### config.mk
export PLATFORM = ihp-sg13g2
export DESIGN_NAME = mem_access_flat
export DESIGN_NICKNAME = d
export VERILOG_FILES = /design/src/rtl/mem_access_if.sv /design/src/rtl/mem_access.sv /design/src/flat_wrapper.sv
export SDC_FILE = /design/constraint.sdc
export NUM_CORES = 1
export LEC_CHECK = 0
export ABC_CLOCK_PERIOD_IN_PS = 5690
export BUFFER_PORTS_ARGS = -buffer_cell sg13g2_buf_2
export CORE_ASPECT_RATIO = 1.2
export CORE_MARGIN = 20
export CORE_UTILIZATION = 55
export DETAILED_ROUTE_END_ITERATION = 10
export PLACE_DENSITY = 0.95
export SYNTH_ARGS = -nofsm -noshare
export SYNTH_HDL_FRONTEND = slang
export SYNTH_SLANG_ARGS = --single-unit
### constraint.sdc
create_clock -name clk -period 5.69 [get_ports clk]
set_clock_uncertainty 0.05 [all_clocks]
set_input_delay 0.2845 -clock clk [delete_from_list [all_inputs] [get_ports clk]]
set_output_delay 0.2845 -clock clk [all_outputs]
set_load 0.05 [all_outputs]
### src/rtl/mem_access_if.sv
// Data-memory request/acknowledge bus between the memory stage and data memory.
//   master (memory stage): drives dmem_req, dmem_we, dmem_addr, dmem_be, dmem_wdata;
//                          samples dmem_ack, dmem_rdata.
//   slave  (data memory):  the reverse.
// A request is held stable from the cycle dmem_req rises until the cycle dmem_ack
// is seen; dmem_rdata is valid in the ack cycle.
interface mem_access_if #(
    parameter int unsigned ADDR_W = 32,
    parameter int unsigned DATA_W = 32
);
    logic              dmem_req;
    logic              dmem_we;
    logic [ADDR_W-1:0] dmem_addr;
    logic [3:0]        dmem_be;
    logic [DATA_W-1:0] dmem_wdata;
    logic              dmem_ack;
    logic [DATA_W-1:0] dmem_rdata;

    modport master (
        output dmem_req, dmem_we, dmem_addr, dmem_be, dmem_wdata,
        input  dmem_ack, dmem_rdata
    );

    modport slave (
        input  dmem_req, dmem_we, dmem_addr, dmem_be, dmem_wdata,
        output dmem_ack, dmem_rdata
    );
endinterface

### src/rtl/mem_access.sv
// Memory stage of the pipeline. Takes execute's result (ALU value or effective
// address), store data and rd; performs loads/stores over the dmem bus and emits
// one writeback record per instruction. Non-memory instructions pass through with
// one cycle of latency; memory ops stall upstream until dmem_ack.
//
// Ports:
//   clk, reset            clock (rising edge), asynchronous active-high reset
//   pipeline_in_valid     execute output valid; nop_instr_in marks a bubble
//   exception_in[_valid]  upstream exception code / present
//   opcode_in, funct      opcode[6:2] and funct3
//   result_in, store_data ALU result or effective address; rs2 for stores
//   rd_addr_in            destination register
//   flush_in              squash the instruction at the inputs (ignored while waiting)
//   stall_out             high for the whole memory wait, ack cycle included
//   dmem                  data-memory bus (master side)
//   pipeline_out_valid, wb_en, rd_addr_out, wb_data,
//   exception_out[_valid] writeback record
//
// Build option: define MEM_MISALIGN_EX_EN to trap misaligned half/word accesses
// (no request; exception code 4 for loads, 6 for stores). Without it the low
// address bits below the access size are ignored.
module mem_access #(
    parameter int unsigned ADDR_W     = 32,
    parameter int unsigned DATA_W     = 32,
    parameter int unsigned REG_ADDR_W = 5,
    parameter int unsigned EX_W       = 4
) (
    input  logic                  clk,
    input  logic                  reset,
    input  logic                  pipeline_in_valid,
    input  logic                  nop_instr_in,
    input  logic [EX_W-1:0]       exception_in,
    input  logic                  exception_in_valid,
    input  logic [4:0]            opcode_in,
    input  logic [2:0]            funct,
    input  logic [DATA_W-1:0]     result_in,
    input  logic [DATA_W-1:0]     store_data,
    input  logic [REG_ADDR_W-1:0] rd_addr_in,
    input  logic                  flush_in,
    output logic                  stall_out,
    mem_access_if.master          dmem,
    output logic                  pipeline_out_valid,
    output logic                  wb_en,
    output logic [REG_ADDR_W-1:0] rd_addr_out,
    output logic [DATA_W-1:0]     wb_data,
    output logic [EX_W-1:0]       exception_out,
    output logic                  exception_out_valid
);
    localparam logic [4:0] OP_LOAD  = 5'b00000;
    localparam logic [4:0] OP_STORE = 5'b01000;
`ifdef MEM_MISALIGN_EX_EN
    localparam logic [EX_W-1:0] EXC_LD_MISALIGN = EX_W'(4);
    localparam logic [EX_W-1:0] EXC_ST_MISALIGN = EX_W'(6);
`endif

    typedef enum logic       {S_IDLE, S_WAIT} state_t;
    typedef enum logic [1:0] {SZ_BYTE, SZ_HALF, SZ_WORD} size_t;

    state_t r_state, w_state_nxt;

    // Latched copy of the in-flight memory op
    logic [1:0]            r_lo,    w_lo_nxt;
    size_t                 r_size,  w_size_nxt;
    logic                  r_uns,   w_uns_nxt;
    logic                  r_store, w_store_nxt;
    logic [REG_ADDR_W-1:0] r_rd,    w_rd_nxt;

    // Registered outputs
    logic                  r_req,   w_req_nxt;
    logic                  r_we,    w_we_nxt;
    logic [ADDR_W-1:0]     r_addr,  w_addr_nxt;
    logic [3:0]            r_be,    w_be_nxt;
    logic [DATA_W-1:0]     r_wdata, w_wdata_nxt;
    logic                  r_valid, w_valid_nxt;
    logic                  r_wb_en, w_wb_en_nxt;
    logic [REG_ADDR_W-1:0] r_rd_out, w_rd_out_nxt;
    logic [DATA_W-1:0]     r_wb_data, w_wb_data_nxt;
    logic [EX_W-1:0]       r_exc,   w_exc_nxt;
    logic                  r_exc_v, w_exc_v_nxt;

    // Input decode
    logic              w_is_load, w_is_store, w_is_mem;
    size_t             w_size;
    logic [1:0]        w_lo;
    logic [3:0]        w_be;
    logic [DATA_W-1:0] w_wdata;
    logic              w_misalign;
    logic              w_accept, w_issue;

    assign w_is_load  = (opcode_in == OP_LOAD);
    assign w_is_store = (opcode_in == OP_STORE);
    assign w_is_mem   = w_is_load | w_is_store;
    assign w_lo       = result_in[1:0];

    // Unsupported funct3 encodings fall back to word size
    assign w_size = w_is_store ? ((funct == 3'b000) ? SZ_BYTE :
                                  (funct == 3'b001) ? SZ_HALF : SZ_WORD)
                               : ((funct[1:0] == 2'b00) ? SZ_BYTE :
                                  (funct[1:0] == 2'b01) ? SZ_HALF : SZ_WORD);

    always_comb begin
        w_be    = 4'b1111;
        w_wdata = store_data;
        case (w_size)
            SZ_BYTE: begin
                w_be    = 4'b0001 << w_lo;
                w_wdata = {4{store_data[7:0]}};
            end
            SZ_HALF: begin
                w_be    = w_lo[1] ? 4'b1100 : 4'b0011;
                w_wdata = {2{store_data[15:0]}};
            end
            default: ;
        endcase
    end

`ifdef MEM_MISALIGN_EX_EN
    assign w_misalign = ((w_size == SZ_HALF) && w_lo[0]) ||
                        ((w_size == SZ_WORD) && (w_lo != 2'b00));
`else
    assign w_misalign = 1'b0;
`endif

    assign w_accept = (r_state == S_IDLE) && pipeline_in_valid && !flush_in;
    assign w_issue  = w_accept && w_is_mem && !nop_instr_in && !exception_in_valid
                      && !w_misalign;

    // Load data alignment from the latched op
    logic [1:0]        w_off;
    logic [DATA_W-1:0] w_shifted;
    logic [DATA_W-1:0] w_load_data;

    assign w_off     = (r_size == SZ_BYTE) ? r_lo :
                       (r_size == SZ_HALF) ? {r_lo[1], 1'b0} : 2'b00;
    assign w_shifted = dmem.dmem_rdata >> {w_off, 3'b000};

    always_comb begin
        w_load_data = w_shifted;
        case (r_size)
            SZ_BYTE: w_load_data = {{24{!r_uns & w_shifted[7]}},  w_shifted[7:0]};
            SZ_HALF: w_load_data = {{16{!r_uns & w_shifted[15]}}, w_shifted[15:0]};
            default: ;
        endcase
    end

    // State and output registers
    always_ff @(posedge clk or posedge reset) begin
        if (reset) begin
            r_state   <= S_IDLE;
            r_lo      <= '0;
            r_size    <= SZ_BYTE;
            r_uns     <= 1'b0;
            r_store   <= 1'b0;
            r_rd      <= '0;
            r_req     <= 1'b0;
            r_we      <= 1'b0;
            r_addr    <= '0;
            r_be      <= '0;
            r_wdata   <= '0;
            r_valid   <= 1'b0;
            r_wb_en   <= 1'b0;
            r_rd_out  <= '0;
            r_wb_data <= '0;
            r_exc     <= '0;
            r_exc_v   <= 1'b0;
        end else begin
            r_state   <= w_state_nxt;
            r_lo      <= w_lo_nxt;
            r_size    <= w_size_nxt;
            r_uns     <= w_uns_nxt;
            r_store   <= w_store_nxt;
            r_rd      <= w_rd_nxt;
            r_req     <= w_req_nxt;
            r_we      <= w_we_nxt;
            r_addr    <= w_addr_nxt;
            r_be      <= w_be_nxt;
            r_wdata   <= w_wdata_nxt;
            r_valid   <= w_valid_nxt;
            r_wb_en   <= w_wb_en_nxt;
            r_rd_out  <= w_rd_out_nxt;
            r_wb_data <= w_wb_data_nxt;
            r_exc     <= w_exc_nxt;
            r_exc_v   <= w_exc_v_nxt;
        end
    end

    // Next state
    always_comb begin
        w_state_nxt = r_state;
        case (r_state)
            S_IDLE:  if (w_issue) w_state_nxt = S_WAIT;
            S_WAIT:  if (dmem.dmem_ack) w_state_nxt = S_IDLE;
            default: w_state_nxt = S_IDLE;
        endcase
    end

    // Next values of latched op and outputs
    always_comb begin
        w_lo_nxt      = r_lo;
        w_size_nxt    = r_size;
        w_uns_nxt     = r_uns;
        w_store_nxt   = r_store;
        w_rd_nxt      = r_rd;
        w_req_nxt     = r_req;
        w_we_nxt      = r_we;
        w_addr_nxt    = r_addr;
        w_be_nxt      = r_be;
        w_wdata_nxt   = r_wdata;
        w_valid_nxt   = 1'b0;
        w_wb_en_nxt   = 1'b0;
        w_rd_out_nxt  = r_rd_out;
        w_wb_data_nxt = r_wb_data;
        w_exc_nxt     = r_exc;
        w_exc_v_nxt   = 1'b0;
        case (r_state)
            S_IDLE: begin
                if (w_issue) begin
                    w_lo_nxt    = w_lo;
                    w_size_nxt  = w_size;
                    w_uns_nxt   = funct[2];
                    w_store_nxt = w_is_store;
                    w_rd_nxt    = rd_addr_in;
                    w_req_nxt   = 1'b1;
                    w_we_nxt    = w_is_store;
                    w_addr_nxt  = {result_in[ADDR_W-1:2], 2'b00};
                    w_be_nxt    = w_be;
                    w_wdata_nxt = w_wdata;
                end else if (w_accept) begin
                    w_valid_nxt   = 1'b1;
                    w_rd_out_nxt  = rd_addr_in;
                    w_wb_data_nxt = result_in;
                    w_exc_nxt     = exception_in;
                    w_exc_v_nxt   = exception_in_valid;
                    w_wb_en_nxt   = !nop_instr_in && !exception_in_valid && !w_is_store
                                    && (rd_addr_in != '0);
`ifdef MEM_MISALIGN_EX_EN
                    if (w_is_mem && !nop_instr_in && !exception_in_valid && w_misalign) begin
                        w_exc_v_nxt = 1'b1;
                        w_exc_nxt   = w_is_store ? EXC_ST_MISALIGN : EXC_LD_MISALIGN;
                        w_wb_en_nxt = 1'b0;
                    end
`endif
                end
            end
            S_WAIT: begin
                if (dmem.dmem_ack) begin
                    w_req_nxt    = 1'b0;
                    w_valid_nxt  = 1'b1;
                    w_rd_out_nxt = r_rd;
                    w_wb_en_nxt  = !r_store && (r_rd != '0);
                    if (!r_store) w_wb_data_nxt = w_load_data;
                end
            end
            default: ;
        endcase
    end

    assign stall_out           = (r_state == S_WAIT);
    assign dmem.dmem_req       = r_req;
    assign dmem.dmem_we        = r_we;
    assign dmem.dmem_addr      = r_addr;
    assign dmem.dmem_be        = r_be;
    assign dmem.dmem_wdata     = r_wdata;
    assign pipeline_out_valid  = r_valid;
    assign wb_en               = r_wb_en;
    assign rd_addr_out         = r_rd_out;
    assign wb_data             = r_wb_data;
    assign exception_out       = r_exc;
    assign exception_out_valid = r_exc_v;
endmodule

### src/flat_wrapper.sv
// flat-port wrapper written by rule: the top's interface ports become plain ports
module mem_access_flat 
#(
    parameter int unsigned ADDR_W     = 32,
    parameter int unsigned DATA_W     = 32,
    parameter int unsigned REG_ADDR_W = 5,
    parameter int unsigned EX_W       = 4
)
  (clk, reset, pipeline_in_valid, nop_instr_in, exception_in, exception_in_valid, opcode_in, funct, result_in, store_data, rd_addr_in, flush_in, stall_out, pipeline_out_valid, wb_en, rd_addr_out, wb_data, exception_out, exception_out_valid, dmem_dmem_req, dmem_dmem_we, dmem_dmem_addr, dmem_dmem_be, dmem_dmem_wdata, dmem_dmem_ack, dmem_dmem_rdata);
  mem_access_if #(.ADDR_W(ADDR_W), .DATA_W(DATA_W)) dmem_i ();
  input  logic clk;
  input  logic reset;
  input  logic pipeline_in_valid;
  input  logic nop_instr_in;
  input  logic [EX_W-1:0] exception_in;
  input  logic exception_in_valid;
  input  logic [4:0] opcode_in;
  input  logic [2:0] funct;
  input  logic [DATA_W-1:0] result_in;
  input  logic [DATA_W-1:0] store_data;
  input  logic [REG_ADDR_W-1:0] rd_addr_in;
  input  logic flush_in;
  output logic stall_out;
  output logic pipeline_out_valid;
  output logic wb_en;
  output logic [REG_ADDR_W-1:0] rd_addr_out;
  output logic [DATA_W-1:0] wb_data;
  output logic [EX_W-1:0] exception_out;
  output logic exception_out_valid;
  output wire logic [$bits(dmem_i.dmem_req)-1:0] dmem_dmem_req;
  output wire logic [$bits(dmem_i.dmem_we)-1:0] dmem_dmem_we;
  output wire logic [$bits(dmem_i.dmem_addr)-1:0] dmem_dmem_addr;
  output wire logic [$bits(dmem_i.dmem_be)-1:0] dmem_dmem_be;
  output wire logic [$bits(dmem_i.dmem_wdata)-1:0] dmem_dmem_wdata;
  input wire logic [$bits(dmem_i.dmem_ack)-1:0] dmem_dmem_ack;
  input wire logic [$bits(dmem_i.dmem_rdata)-1:0] dmem_dmem_rdata;
  assign dmem_dmem_req = dmem_i.dmem_req;
  assign dmem_dmem_we = dmem_i.dmem_we;
  assign dmem_dmem_addr = dmem_i.dmem_addr;
  assign dmem_dmem_be = dmem_i.dmem_be;
  assign dmem_dmem_wdata = dmem_i.dmem_wdata;
  assign dmem_i.dmem_ack = dmem_dmem_ack;
  assign dmem_i.dmem_rdata = dmem_dmem_rdata;
  mem_access #(.ADDR_W(ADDR_W), .DATA_W(DATA_W), .REG_ADDR_W(REG_ADDR_W), .EX_W(EX_W)) u_core (.clk(clk), .reset(reset), .pipeline_in_valid(pipeline_in_valid), .nop_instr_in(nop_instr_in), .exception_in(exception_in), .exception_in_valid(exception_in_valid), .opcode_in(opcode_in), .funct(funct), .result_in(result_in), .store_data(store_data), .rd_addr_in(rd_addr_in), .flush_in(flush_in), .stall_out(stall_out), .dmem(dmem_i), .pipeline_out_valid(pipeline_out_valid), .wb_en(wb_en), .rd_addr_out(rd_addr_out), .wb_data(wb_data), .exception_out(exception_out), .exception_out_valid(exception_out_valid));
endmodule
# Word level (Yosys, flattened, before mapping)
# Index checks and enable logic that the tools add are counted.
# op_classes
eq_ne	10
shift	2
n_mux	37
bitwise	5
n_reduce_logical	27
# op_table
op	count
$pmux W32 S2	3
$mux W32	4
$shr A32 B5 Y32	1
$mux W5	3
$mux W2	7
$mux W1	13
$pmux W5 S2	1
$reduce_bool A5 Y1	2
$logic_and A1 B1 Y1	9
$ne A2 B2 Y1 const B	4
$pmux W1 S2	4
$pmux W4 S2	1
$eq A2 B1 Y1 const B	3
$logic_not A1 Y1	6
$logic_not A2 Y1	3
$reduce_and A3 Y1	2
$eq A5 B4 Y1 const B	1
$logic_not A5 Y1	1
$mux W4	1
$reduce_and A2 Y1	2
$reduce_and A4 Y1	1
$shl A1 B2 Y4 const A	1
$eq A3 B1 Y1 const B	1
$logic_not A3 Y1	1
4 further kinds	6
# word_totals
reg_bits	123
in_bits	120
out_inout_bits	115
elab_cells	97

# Logic depth before layout (Yosys ltp)
# Gate-level depths: netlist of run 1.
# depth
word_depth	9
ltp_mapped	9
mapped_depth_nobuf	6

# Worst setup path after synthesis of run 1
# Ideal clock, no wire load.
# synth_timing
path_type	register to register
from	reg u_core.r_state (netlist: u_core.stall_out)
to	reg u_core.r_addr[2] (netlist: u_core.dmem.dmem_addr[2])
setup_ps	123
t_arrival_ps	1159
required_ps	5517
setup_slack_ps	4358
stages_incl_launch_ff	8
path_buffers	3
synth_period_minus_slack_ps	1332
cell_sequence	dfrbpq_1 -> buf_2 -> inv_2 -> and4_1 -> and2_1 -> buf_4 -> buf_2 -> mux2_1
# synth_between
elab_chain_cells	7
# synth_rtl
element	line	text
start: declaration	mem_access.sv:59	state_t r_state, w_state_nxt;
start signal: assignment	mem_access.sv:167	r_state <= w_state_nxt;
$not A1 Y1 (no line) *	n/a	
$logic_and A1 B1 Y1 (2 in a row)	mem_access.sv:124	assign w_accept = (r_state == S_IDLE) && pipeline_in_valid && !flush_in;
$logic_and A1 B1 Y1 (3 in a row)	mem_access.sv:125	assign w_issue = w_accept && w_is_mem && !nop_instr_in && !exception_in_valid
$reduce_and A2 Y1 (no line) *	n/a	
end signal: assignment	mem_access.sv:175	r_addr <= w_addr_nxt;
end: declaration	mem_access.sv:71	logic [ADDR_W-1:0] r_addr, w_addr_nxt;
# Every way passes the cells marked *; elsewhere a longest branch is shown, timed or not.
# A chain may end at the register's enable or synchronous reset.

# Worst setup path after layout of run 1
# layout_timing
from	reg u_core.r_size[0]
to	reg u_core.r_wb_data[25] (netlist: u_core.wb_data[25])
# layout_between
elab_chain_cells	9
elab_cells_between_ends	11
classes_between	eq/ne: 1; shift: 1; mux: 6; bitwise: 2; reduce/logical: 1
# layout_rtl
element	line	text
start: declaration	mem_access.sv:63	size_t r_size, w_size_nxt;
start signal: assignment	mem_access.sv:169	r_size <= w_size_nxt;
$eq A2 B1 Y1	mem_access.sv:134, mem_access.sv:139	
$mux W2	mem_access.sv:134	(r_size == SZ_HALF) ? {r_lo[1], 1'b0} : 2'b00;
$mux W2	mem_access.sv:133	assign w_off = (r_size == SZ_BYTE) ? r_lo :
$shr A32 B5 Y32	mem_access.sv:135	assign w_shifted = dmem.dmem_rdata >> {w_off, 3'b000};
$and A1 B1 Y1, on equally long branches	mem_access.sv:141, mem_access.sv:140	
$pmux W32 S2 *	mem_access.sv:139	case (r_size)
$mux W32 *	mem_access.sv:251	if (!r_store) w_wb_data_nxt = w_load_data;
$mux W32 *	mem_access.sv:246	if (dmem.dmem_ack) begin
$pmux W32 S2 *	mem_access.sv:215	case (r_state)
end signal: assignment	mem_access.sv:181	r_wb_data <= w_wb_data_nxt;
end: declaration	mem_access.sv:77	logic [DATA_W-1:0] r_wb_data, w_wb_data_nxt;
# Every way passes the cells marked *; elsewhere a longest branch is shown, timed or not. The select of a mux whose other input is x is not followed.

==> metrics.log, run 1 <==
INFO  metric run_status = finished with violations
INFO  metric failed_checks = fanout limit
INFO  metric synth.lib_cells_used.distinct = 34
INFO  metric min_to = u_core.exception_out_valid
INFO  metric startpoint_of_the_worst_register_to_register_path = u_core.r_size[0]
INFO  metric synth-warning-count = 1
INFO  metric worstSkewPairLatency = between 0.3 and 0.4 ns
INFO  metric synth_seq_area_share = 53.09%
INFO  metric routed_wirelength = between 30,000 and 40,000 um
INFO  metric finish.instance_area = 15,010 sq um
INFO  metric startpoint_kind_of_the_worst_setup_timing_path = flip-flop
INFO  metric grt_setup_unrepaired = false
INFO  metric remaining_drc_errors = 0
INFO  metric max_cap_viol_count = 0
INFO  metric worstPathMaxFanout = 8
INFO  metric area.growth.synth_to_final = 32.22%
INFO  metric drt-pass1-iter-count = 5
INFO  metric critPathSlowestCell = nor2_1
INFO  metric max-clock-path-buffers = 3
INFO  metric final_cell_mix = buf_2, dfrbpq_1, o21ai_1, mux2_1, buf_1
INFO  metric ctsResizeCount = 0
INFO  metric timing.rr.end = u_core.wb_data[25]
INFO  metric worst_setup_hold_path_clk_slew = 0.02 ns
INFO  metric crit_path_end_kind = flip-flop
INFO  metric timing.final.crit_period = just over 2 ns
INFO  metric power.share.switching = 22.27%
INFO  metric initial_detailed_routing_violation_count = approximately 440
INFO  metric critical_path.cell_chain = nand2b_1, nor2_1, mux2_1, buf_1, buf_1, a221oi_1, o21ai_1
INFO  metric finished_core_util = 76.03%
INFO  metric hold_class = input port to flip-flop
INFO  metric chipWidth = approximately 170 um
INFO  metric highest_ir_drop_seen_on_vdd = approximately 3200 uV
INFO  metric cpLargestDelayFamily = simple AND/OR/NAND/NOR gates
INFO  metric first_global_vias = 5,786
INFO  metric crit_buf_inv = 2
INFO  metric fin_setup_tns = 0 ns
INFO  metric fanout_violations = 1
INFO  metric synthTopCellsByArea = dfrbpq_1, mux2_1, o21ai_1, a221oi_1, a21oi_1
INFO  metric detailed_place.area = ~13,000 sq um
INFO  metric crit_path_frequent_cell = buf_1
INFO  metric grt_max_degree = 17
INFO  metric timing.reg2reg.setup_slack = 3.64 ns
INFO  metric pwr-share-seq = around 46%
INFO  metric ys_seq_elements = 123
INFO  metric leakage = roughly 430 nW
INFO  metric drive_gt1_share = around 32%
INFO  metric htree_levels = 5
INFO  metric postSynth.topFlopCell = dfrbpq_1
INFO  metric tritoncts = done
INFO  metric core.rowCount = 40
INFO  metric num_vias = about 5,800
INFO  metric timing.final.hold_violations = 0
INFO  metric max-slew-margin-rel = 70.25%
INFO  metric synth_area = about 11,000 sq um
INFO  metric antennaDiodeCount = 0
INFO  metric min_from = exception_in_valid
INFO  metric layout.cells.non_filler = 895
INFO  metric post-synth-top-area-cell = dfrbpq_1
INFO  metric combinationalPowerShare = ~14%
INFO  metric setup.worst_path.class = flip-flop to flip-flop
INFO  metric achievable-frequency = 0.4869 GHz
INFO  metric sinks_on_clock_net = approximately 120
INFO  metric worst_path_largest_cell_delay = slightly below 0.6 ns
INFO  metric power_density = roughly 190 nW/um^2
INFO  metric post_drt_antenna_nets = 0
INFO  metric critical_path_required = just under 6 ns
INFO  metric synthDominantCellAreaShare = a little over half
INFO  metric rr_worst_depth = 7
INFO  metric grt_pass1_wl = 45,100 um
INFO  metric cts.root.buffer_cell = buf_8
INFO  metric tightest_slew = about 0.75 ns
INFO  metric hold_path_depth = 2
INFO  metric post_synth.cell_area_avg = between 15 and 20 sq um
INFO  metric place_congestion = just over 0.6
INFO  metric grt_antenna_before_repair = 0
INFO  metric post-route-period-util = between 30% and 40%
INFO  metric dpl.cell_count = ~840
INFO  metric die_h = 197.4 um
INFO  metric place_ws = ~3.7 ns
INFO  metric postCtsSetupRepairBufs = 0
INFO  metric core_region_area = 19,740 sq um
INFO  metric port_buffers = between 200 and 250
INFO  metric layout_commonest_cell = buf_2
INFO  metric globalRouteOverflowTotal = 0
INFO  metric io-pin-count = ~240
INFO  metric syn_inst = 585
INFO  metric switch_pwr = 0.6467 mW
INFO  metric nNetsFinal = 1,012
INFO  metric cts_hold_buf = 0
INFO  metric vias_per_cell = about 6.5
INFO  metric num_tap_cells = 0
INFO  metric final.hold.worst_slack = 0.03221 ns
INFO  metric die-area = between 30,000 and 40,000 sq um
INFO  metric clock_power_share = around two fifths
INFO  metric cts_inserted_buffers = 49
INFO  metric final_max_slew_viol_count = 0
INFO  metric fin_ws = ~3.6 ns
INFO  metric overall_global_routing_resource_usage = about an eighth
INFO  metric post-layout-total-power = ~2.9 mW
INFO  metric initial_core_utilization = between 50% and 60%
INFO  metric endpoints_failing_setup = 0
INFO  metric internal_power = between 2 and 2.5 mW
INFO  metric place_hpwl = ~24,000 um
INFO  metric drt-wirelength-per-cell = around 35 um
INFO  metric timing.critical_path.arrival = between 2 and 2.5 ns
[worst max-delay path by stage]
| stage | from | to | slack, ns | cells past startpoint |
|---|---|---|---|---|
| floorplan | reset | u_core.dmem.dmem_addr[10] | 3.04 | 1 |
| global route | u_core.r_size[0] | u_core.wb_data[25] | 3.58 | 7 |
| finish | u_core.r_size[0] | u_core.wb_data[25] | 3.64 | 7 |
| global placement | opcode_in[2] | u_core.dmem.dmem_wdata[7] | 3.84 | 7 |
| detailed placement | u_core.r_size[0] | u_core.wb_data[26] | 3.74 | 7 |
| CTS | u_core.r_size[0] | u_core.wb_data[25] | 3.68 | 7 |
[power groups by stage]
stage | combinational (mW) | sequential [mW] | clock (mW)
5_1_grt | 0.435 | 1.33 | 1.22
3_5_place_dp | 0.407 | 1.33 | 0
6_report | 0.412 | 1.32 | 1.17
2_1_floorplan | 0.126 | 1.47 | 0
4_1_cts | 0.411 | 1.32 | 1.17
3_3_place_gp | 0.397 | 1.33 | 0
[cell families (layout without fill, tap and decap cells)]
family | after synthesis | count (layout) | share of synthesized area (%)
buf+inv | 66 | 375 | 5.403
other cells | 1 | 2 | 0.06394
mux | 89 | 89 | 15.46
flops | 123 | 123 | 53.09
simple gates | 134 | 134 | 10.47
compound gates | 172 | 172 | 15.52
[synthesized netlist by cell type (2+ instances only)]
library cell,number
a21o_1,3
a21oi_1,34
a21oi_2,2
a221oi_1,30
a22oi_1,9
and2_1,23
buf_1,23
buf_2,17
buf_4,10
buf_8,3
dfrbpq_1,123
inv_1,10
inv_2,3
mux2_1,82
mux4_1,7
nand2_1,34
nand2b_1,3
nand3_1,10
nand3b_1,5
nor2_1,13
nor2_2,2
nor2b_1,20
nor3_1,7
o21ai_1,94
or2_1,9
[worst reg2reg max path: stages, from the launching register on]
cell and delay, ns:
dfrbpq_1 0.20, nand2b_1 0.14, nor2_1 0.59, mux2_1 0.32, buf_1 0.14, buf_1 0.18, a221oi_1 0.21, o21ai_1 0.11
[sequential cells by signal, summed over array words and instances, names as in the netlist, 4 cells and up]
signal and flops:
u_core.dmem.dmem_addr 30, u_core.dmem.dmem_be 4, u_core.dmem.dmem_wdata 32, u_core.exception_out 4
u_core.r_rd 5, u_core.rd_addr_out 5, u_core.wb_data 32
[layout make-up]
class / instances / area (sq um)
clock buffers: 49 / 1504
clock inverters: 5 / 27.22
fillers: 779 / 4732
inverters: 13 / 76.20
multi-input cells: 395 / 4705
flip-flops and latches: 123 / 6026
tie cells: 2 / 14.52
repair buffers: 308 / 2656
[layer usage]
layer	up-vias	wire, um	part of all wire, %	track usage, %
Metal3	296	13380	43	18.14
Metal4	8	2177	7.0	1.093
Metal2	2683	15690	50	31.09
Metal5	-	32	0.10	0
Metal1	2838	-	-	-
(Power assumes the default switching activity.)
==> run 2: changes to the inputs <==
- ABC_CLOCK_PERIOD_IN_PS: 5690 -> 2100
- CORE_UTILIZATION: 55 -> 52
- PLACE_DENSITY: 0.95 -> 0.91
- clock period: 5.69 -> 2.1 ns (I/O delays scaled with it)
==> run 2 against run 1 <==
  * Sequential cell count did not move
  * The flow still finishes with violations (fanout limit)
  * Register-to-register slack lost 3.1 ns
  * Critical endpoint is now u_core.dmem.dmem_wdata[29]
  * Sequential power grew to 2.7 times the previous value
  * Final cell count grew 11%
  * Non-clock buffer count rose by 101
  * Die area up 4.5%
  * Power grew to 2.8 times the previous value
  * Hold slack got worse by 0.011 ns
  * Via count up 14%
  * Wire length rose by 15%
  * Highest routed layer is now Metal4
  * Worst setup slack worse by 3.2 ns
==> metrics.log, run 2 (synthesis results as in run 1) <==
INFO  metric tightest_slew = 0.5608 ns (-0.1851 ns)
INFO  metric finish.instance_area = 16,610 sq um (+11%)
INFO  metric drive_gt1_share = 29.62% (-2.8 points)
INFO  metric timing.reg2reg.setup_slack = 0.49 ns (-3.15 ns)
INFO  metric critPathSlowestCell = dlygate4sd3_1
INFO  metric fin_setup_tns = 0 ns (unchanged)
INFO  metric startpoint_kind_of_the_worst_setup_timing_path = input port
INFO  metric nNetsFinal = 1,113 (+10%)
INFO  metric first_global_vias = 6,347 (+9.7%)
INFO  metric io-pin-count = 235 (unchanged)
INFO  metric initial_core_utilization = 53.20% (-4.3 points)
INFO  metric antennaDiodeCount = 0 (unchanged)
INFO  metric hold_class = input port to flip-flop
INFO  metric worst_setup_hold_path_clk_slew = 0.02 ns (about the same)
INFO  metric core_region_area = 21,340 sq um (+8.1%)
INFO  metric num_tap_cells = 0 (unchanged)
INFO  metric max-clock-path-buffers = 3 (unchanged)
INFO  metric startpoint = funct[2]
INFO  metric cts.root.buffer_cell = buf_8
INFO  metric internal_power = 6.214 mW (+180%)
INFO  metric tritoncts = done
INFO  metric ctsResizeCount = 0 (unchanged)
INFO  metric postCtsSetupRepairBufs = 0 (unchanged)
INFO  metric hold_path_depth = 4 (+2)
INFO  metric critical_path.cell_chain = dlygate4sd3_1, buf_2, and2_1, a21oi_2, buf_1, buf_1, nand2_1, o21ai_1, dlygate4sd3_1, o21ai_1
INFO  metric die_h = 201.8 um (+2.3%)
INFO  metric grt_setup_unrepaired = false
INFO  metric vias_per_cell = 6.654 (+2.2%)
INFO  metric final_max_slew_viol_count = 0 (unchanged)
INFO  metric routed_wirelength = 35,990 um (+15%)
INFO  metric detailed_place.area = 13,550 sq um (+0.52%)
INFO  metric drt-wirelength-per-cell = 36.13 um (+3.4%)
INFO  metric final_cell_mix = buf_2, dfrbpq_1, o21ai_1, dlygate4sd3_1, mux2_1
INFO  metric core.rowCount = 42 (+5.0%)
INFO  metric min_from = funct[1]
INFO  metric timing.final.hold_violations = 0 (unchanged)
INFO  metric layout_commonest_cell = buf_2
INFO  metric min_to = u_core.dmem.dmem_be[3]
INFO  metric grt_antenna_before_repair = 0 (unchanged)
INFO  metric failed_checks = fanout limit
INFO  metric place_congestion = 0.6207 (+2.2%)
INFO  metric pwr-share-seq = 44.7% (-0.9 points)
INFO  metric worstPathMaxFanout = 8 (unchanged)
INFO  metric timing.critical_path.arrival = 1.81 ns (-0.43 ns)
INFO  metric post_drt_antenna_nets = 0 (unchanged)
INFO  metric post-route-period-util = 77.48%
INFO  metric final.hold.worst_slack = 0.02128 ns (-0.01093 ns)
INFO  metric setup.worst_path.class = input port to flip-flop
INFO  metric endpoints_failing_setup = 0 (unchanged)
INFO  metric fanout_violations = 1 (unchanged)
INFO  metric crit_path_end_kind = flip-flop
INFO  metric power.share.switching = 22.59% (+0.32 points)
INFO  metric place_hpwl = 23,730 um (-2.1%)
INFO  metric fillerInstances = 746 (-4.2%)
INFO  metric power_density = 483.2 nW/um^2 (+150%)
INFO  metric drt-pass1-iter-count = 5 (unchanged)
INFO  metric worstSkewPairLatency = 0.36 ns (about the same)
INFO  metric run_status = finished with violations
INFO  metric finished_core_util = 77.87% (+1.8 points)
INFO  metric num_vias = 6,627 (+14%)
INFO  metric max-slew-margin-rel = 77.63% (+7.4 points)
INFO  metric timing.rr.end = u_core.wb_data[21]
INFO  metric globalRouteOverflowTotal = 0 (unchanged)
INFO  metric htree_levels = 5 (unchanged)
INFO  metric dpl.cell_count = 848 (+0.83%)
INFO  metric grt_pass1_wl = 52,030 um (+15%)
INFO  metric initial_detailed_routing_violation_count = 600 (+38%)
INFO  metric rr_worst_depth = 6 (-1)
INFO  metric layout.cells.non_filler = 996 (+11%)
INFO  metric overall_global_routing_resource_usage = 13.34% (+1.1 points)
INFO  metric die-area = 35,300 sq um (+4.5%)
INFO  metric combinationalPowerShare = 15.7% (+1.5 points)
INFO  metric cts_inserted_buffers = 49 (unchanged)
INFO  metric startpoint_of_the_worst_register_to_register_path = u_core.r_lo[1]
INFO  metric highest_ir_drop_seen_on_vdd = 13,270 uV (+310%)
INFO  metric leakage = 476.4 nW (+11%)
INFO  metric switch_pwr = 1.814 mW (+180%)
INFO  metric area.growth.synth_to_final = 46.37%
INFO  metric sinks_on_clock_net = 123 (unchanged)
INFO  metric port_buffers = 232 (unchanged)
INFO  metric clock_power_share = 39.6% (-0.6 points)
INFO  metric grt_max_degree = 17 (unchanged)
INFO  metric cts_hold_buf = 94 (+94)
INFO  metric chipWidth = 174.9 um (+2.2%)
INFO  metric critical_path_required = 2.28 ns (-3.59 ns)
INFO  metric remaining_drc_errors = 0 (unchanged)
INFO  metric timing.final.crit_period = roughly 1.6 ns
INFO  metric max_cap_viol_count = 0 (unchanged)
INFO  metric achievable-frequency = slightly above 0.6 GHz
INFO  metric worst_path_largest_cell_delay = 0.39 ns (-0.20 ns)
==> run 2: layout make-up <==
type                            instances  area (sq um)  area share [%]
Timing Repair Buffer                  409          4260           25.64
Clock inverter                          5         27.22          0.1638
Inverter                               13         78.02          0.4696
Tie cell                                2         14.52         0.08736
Clock buffer                           49          1504           9.053
Multi-Input combinational cell        395          4705           28.32
Sequential cell                       123          6026           36.27
==> run 2: worst max-delay path, delay by kind of cell <==
family                 cells  cell delay, ns
buffers and inverters      5            1.26
AOI/OAI and AO/OA          3            0.28
and+or+nand+nor            2            0.18
==> run 2: layer usage <==
| layer | GRT usage [%] | vias to the layer above | routed length [um] |
|---|---|---|---|
| Metal5 | 0 | - | 0 |
| Metal2 | 36.29 | 3181 | 18700 |
| Metal4 | 0.9328 | 0 | 2992 |
| Metal3 | 18.33 | 406 | 14300 |
| Metal1 | - | 3040 | - |
==> run 2: worst max-delay path by stage <==
| stage | end | depth (start not counted) |
|---|---|---|
| floorplan | u_core.dmem.dmem_addr[10] | 1 |
| detailed placement | u_core.dmem.dmem_addr[3] | 6 |
| global route | u_core.r_rd[1] | 10 |
| finish | u_core.dmem.dmem_wdata[29] | 10 |
| global placement | u_core.dmem.dmem_addr[11] | 6 |
| CTS | u_core.wb_data[14] | 6 |
==> run 2: power groups by stage <==
stage / combinational [mW] / clock, mW / sequential [mW]
2_1_floorplan: 0.341 / 0 / 3.97
3_3_place_gp: 1.08 / 0 / 3.59
3_5_place_dp: 1.10 / 0 / 3.60
4_1_cts: 1.22 / 3.17 / 3.58
5_1_grt: 1.32 / 3.31 / 3.61
6_report: 1.26 / 3.18 / 3.59
==> run 2: stage by stage <==
step | total power, mW | setup slack, ns
after global routing | 8.234 | 0.4105
after floorplan | 4.306 | 0.6582
after global placement | 4.667 | 0.5830
after CTS | 7.974 | 0.5308
final | 8.029 | 0.4729
after detailed placement | 4.701 | 0.5232
==> run 3: changes to the inputs <==
- ABC_CLOCK_PERIOD_IN_PS: 2100 -> 1600
- clock period: 2.1 -> 1.6 ns (I/O delays scaled with it)
==> run 3 against run 2 <==
  * The run still ends with fanout limit unresolved
  * Highest routed layer is now Metal5
  * Die area unchanged
  * Register-to-register slack got worse by 0.42 ns
  * Via count grew 4.9%
  * Largest power group unchanged
  * Hold slack worse by 0.0053 ns
  * Sequential power increased by 31%
==> metrics.log, run 3 (synthesis results as in run 1) <==
INFO  metric post_drt_antenna_nets = 0 (unchanged)
INFO  metric worst_path_largest_cell_delay = 0.41 ns (+0.02 ns)
INFO  metric grt_antenna_before_repair = 0 (unchanged)
INFO  metric grt_pass1_wl = 53,910 um (+3.6%)
INFO  metric worst_setup_hold_path_clk_slew = 0.02 ns (about the same)
INFO  metric leakage = 470.4 nW (-1.3%)
INFO  metric num_vias = 6,949 (+4.9%)
INFO  metric wl_metal4 = 3665 um (+22%)
INFO  metric final_cell_mix = buf_2, dfrbpq_1, dlygate4sd3_1, o21ai_1, mux2_1
INFO  metric endpoints_failing_setup = 0 (unchanged)
INFO  metric combinationalPowerShare = 15.8% (about the same)
INFO  metric place_congestion = 0.6181 (-0.42%)
INFO  metric cts_inserted_buffers = 49 (unchanged)
INFO  metric tightest_slew = 0.5675 ns (+0.006728 ns)
INFO  metric critPathSlowestCell = dlygate4sd3_1
INFO  metric initial_detailed_routing_violation_count = 671 (+12%)
INFO  metric clock_power_share = 39.6% (about the same)
INFO  metric switch_pwr = 2.418 mW (+33%)
INFO  metric power_density = 627.5 nW/um^2 (+30%)
INFO  metric max_cap_viol_count = 0 (unchanged)
INFO  metric final.hold.worst_slack = 0.01602 ns (-0.005260 ns)
INFO  metric drt-wirelength-per-cell = 36.98 um (+2.3%)
INFO  metric globalRouteOverflowTotal = 0 (unchanged)
INFO  metric critical_path_required = 1.79 ns (-0.49 ns)
INFO  metric multi_input_gate_area = 4705 sq um (unchanged)
INFO  metric post-route-period-util = about 96%
INFO  metric die-area = 35,300 sq um (unchanged)
INFO  metric nNetsFinal = 1,133 (+1.8%)
INFO  metric antennaDiodeCount = 0 (unchanged)
INFO  metric fin_setup_tns = 0 ns (unchanged)
INFO  metric layout.cells.non_filler = 1,016 (+2.0%)
INFO  metric final_max_slew_viol_count = 0 (unchanged)
INFO  metric fanout_violations = 1 (unchanged)
INFO  metric run_status = finished with violations
INFO  metric grt_max_degree = 17 (unchanged)
INFO  metric cts.root.buffer_cell = buf_8
INFO  metric critical_path.cell_chain = dlygate4sd3_1, buf_2, and2_1, a21oi_2, buf_2, buf_2, nand2_1, o21ai_1, dlygate4sd3_1, o21ai_1
INFO  metric layout_commonest_cell = buf_2
INFO  metric failed_checks = fanout limit
INFO  metric metal2_length = 19,150 um (+2.4%)
INFO  metric place_hpwl = 23,600 um (-0.52%)
INFO  metric sinks_on_clock_net = 123 (unchanged)
INFO  metric vias_per_cell = 6.840 (+2.8%)
INFO  metric num_tap_cells = 0 (unchanged)
INFO  metric achievable-frequency = 0.6536 GHz
INFO  metric internal_power = 8.169 mW (+31%)
INFO  metric startpoint_kind_of_the_worst_setup_timing_path = input port
INFO  metric timing.critical_path.arrival = 1.72 ns (-0.09 ns)
INFO  metric sequential_cell_area = 6026 sq um (unchanged)
INFO  metric max-clock-path-buffers = 3 (unchanged)
INFO  metric tritoncts = done
INFO  metric timing.final.hold_violations = 0 (unchanged)
INFO  metric drive_gt1_share = 30.91% (+1.3 points)
INFO  metric post-layout-total-power = 10.59 mW (+32%)
INFO  metric remaining_drc_errors = 0 (unchanged)
INFO  metric crit_path_frequent_cell = buf_2
INFO  metric first_global_vias = 6,535 (+3.0%)
INFO  metric initial_core_utilization = 53.20% (unchanged)
INFO  metric overall_global_routing_resource_usage = 13.83% (+0.49 points)
INFO  metric timing.final.crit_period = around 1.5 ns
INFO  metric core.rowCount = 42 (unchanged)
INFO  metric routed_wirelength = 37,570 um (+4.4%)
INFO  metric die_h = 201.8 um (unchanged)
INFO  metric hold_class = input port to flip-flop
INFO  metric fillerInstances = 711 (-4.7%)
INFO  metric io-pin-count = 235 (unchanged)
INFO  metric pwr-share-seq = 44.6% (about the same)
INFO  metric htree_levels = 5 (unchanged)
INFO  metric power.share.switching = 22.83% (+0.24 points)
INFO  metric setup.worst_path.class = input port to flip-flop
INFO  metric worstSkewPairLatency = 0.37 ns (about the same)
INFO  metric area.growth.synth_to_final = 48.64%
INFO  metric core_region_area = 21,340 sq um (unchanged)
INFO  metric place_ws = 0.09783 ns (-0.4254 ns)
INFO  metric grt_setup_unrepaired = false
INFO  metric crit_path_end_kind = flip-flop
INFO  metric port_buffers = 232 (unchanged)
INFO  metric max-slew-margin-rel = 77.37% (-0.27 points)
INFO  metric drt-pass1-iter-count = 5 (unchanged)
INFO  metric chipWidth = 174.9 um (unchanged)
INFO  metric dpl.cell_count = 858 (+1.2%)
INFO  metric metal3WireLength = 14,740 um (+3.1%)
INFO  metric highest_ir_drop_seen_on_vdd = 30,660 uV (+130%)
INFO  metric fin_ws = 0.07003 ns (-0.4029 ns)
INFO  metric worstPathMaxFanout = 8 (unchanged)
run 3: cell types whose count changed in the layout (fill, tap and decap cells not counted), sizes merged:
cell,delta
buf,+13
dlygate4sd3,+7
run 3: metal layers:
layer / vias to the layer above / global-route usage [%] / part of all wire (%)
Metal1: 3075 / - / -
Metal2: 3371 / 37.16 / 51
Metal3: 499 / 18.67 / 39
Metal4: 4 / 1.840 / 9.8
Metal5: - / 0 / 0.021
run 3: area by class of cell:
class	instances	area share, %
timing repair buffer	429	26.78
inverter	13	0.4624
clock inverter	5	0.1613
multi-input combinational	395	27.88
tie	2	0.08603
sequential	123	35.71
clock buffer	49	8.915
run 3: worst paths after layout:
check,startpoint,end,slack (ns),depth (start not counted)
hold reg to reg,u_core.dmem.dmem_wdata[22],u_core.dmem.dmem_wdata[22],0.23,2
hold / removal,dmem_dmem_rdata[29],u_core.wb_data[29],0.02,4
setup reg to reg,u_core.stall_out,u_core.wb_data[5],0.07,6
min in group asynchronous,reset,u_core.dmem.dmem_wdata[15],0.31,3
max in group asynchronous,reset,u_core.dmem.dmem_addr[18],0.66,5
setup / recovery,opcode_in[3],u_core.dmem.dmem_wdata[24],0.07,10
run 3: timing repair:
action | in CTS | in global routing
hold buffers | 100 | 1
setup buffers | 0 | 4
endpoints found under the hold margin | 119 | 2
resized for setup | 0 | 3
setup endpoints to repair | 0 | 16
run 3: critical path, delay by kind of cell:
kind / cells / cell delay, ns
compound gates: 3 / 0.30
buf+inv: 5 / 1.17
simple gates: 2 / 0.17
run 3: power groups by stage:
stage          logic (mW)  clock network, mW  registers, mW
4_1_cts              1.61               4.17           4.70
5_1_grt              1.75               4.35           4.74
6_report             1.67               4.20           4.72
3_5_place_dp         1.44                  0           4.72
3_3_place_gp         1.41                  0           4.71
2_1_floorplan       0.447                  0           5.20
run 3: stage by stage:
stage | cell area [sq um] | utilization [%]
2_1_floorplan | 11360 | -
3_3_place_gp | 13660 | 64.03
3_5_place_dp | 13660 | 64.03
4_1_cts | 16830 | 78.86
5_1_grt | 16870 | 79.07
6_report | 16870 | 79.07
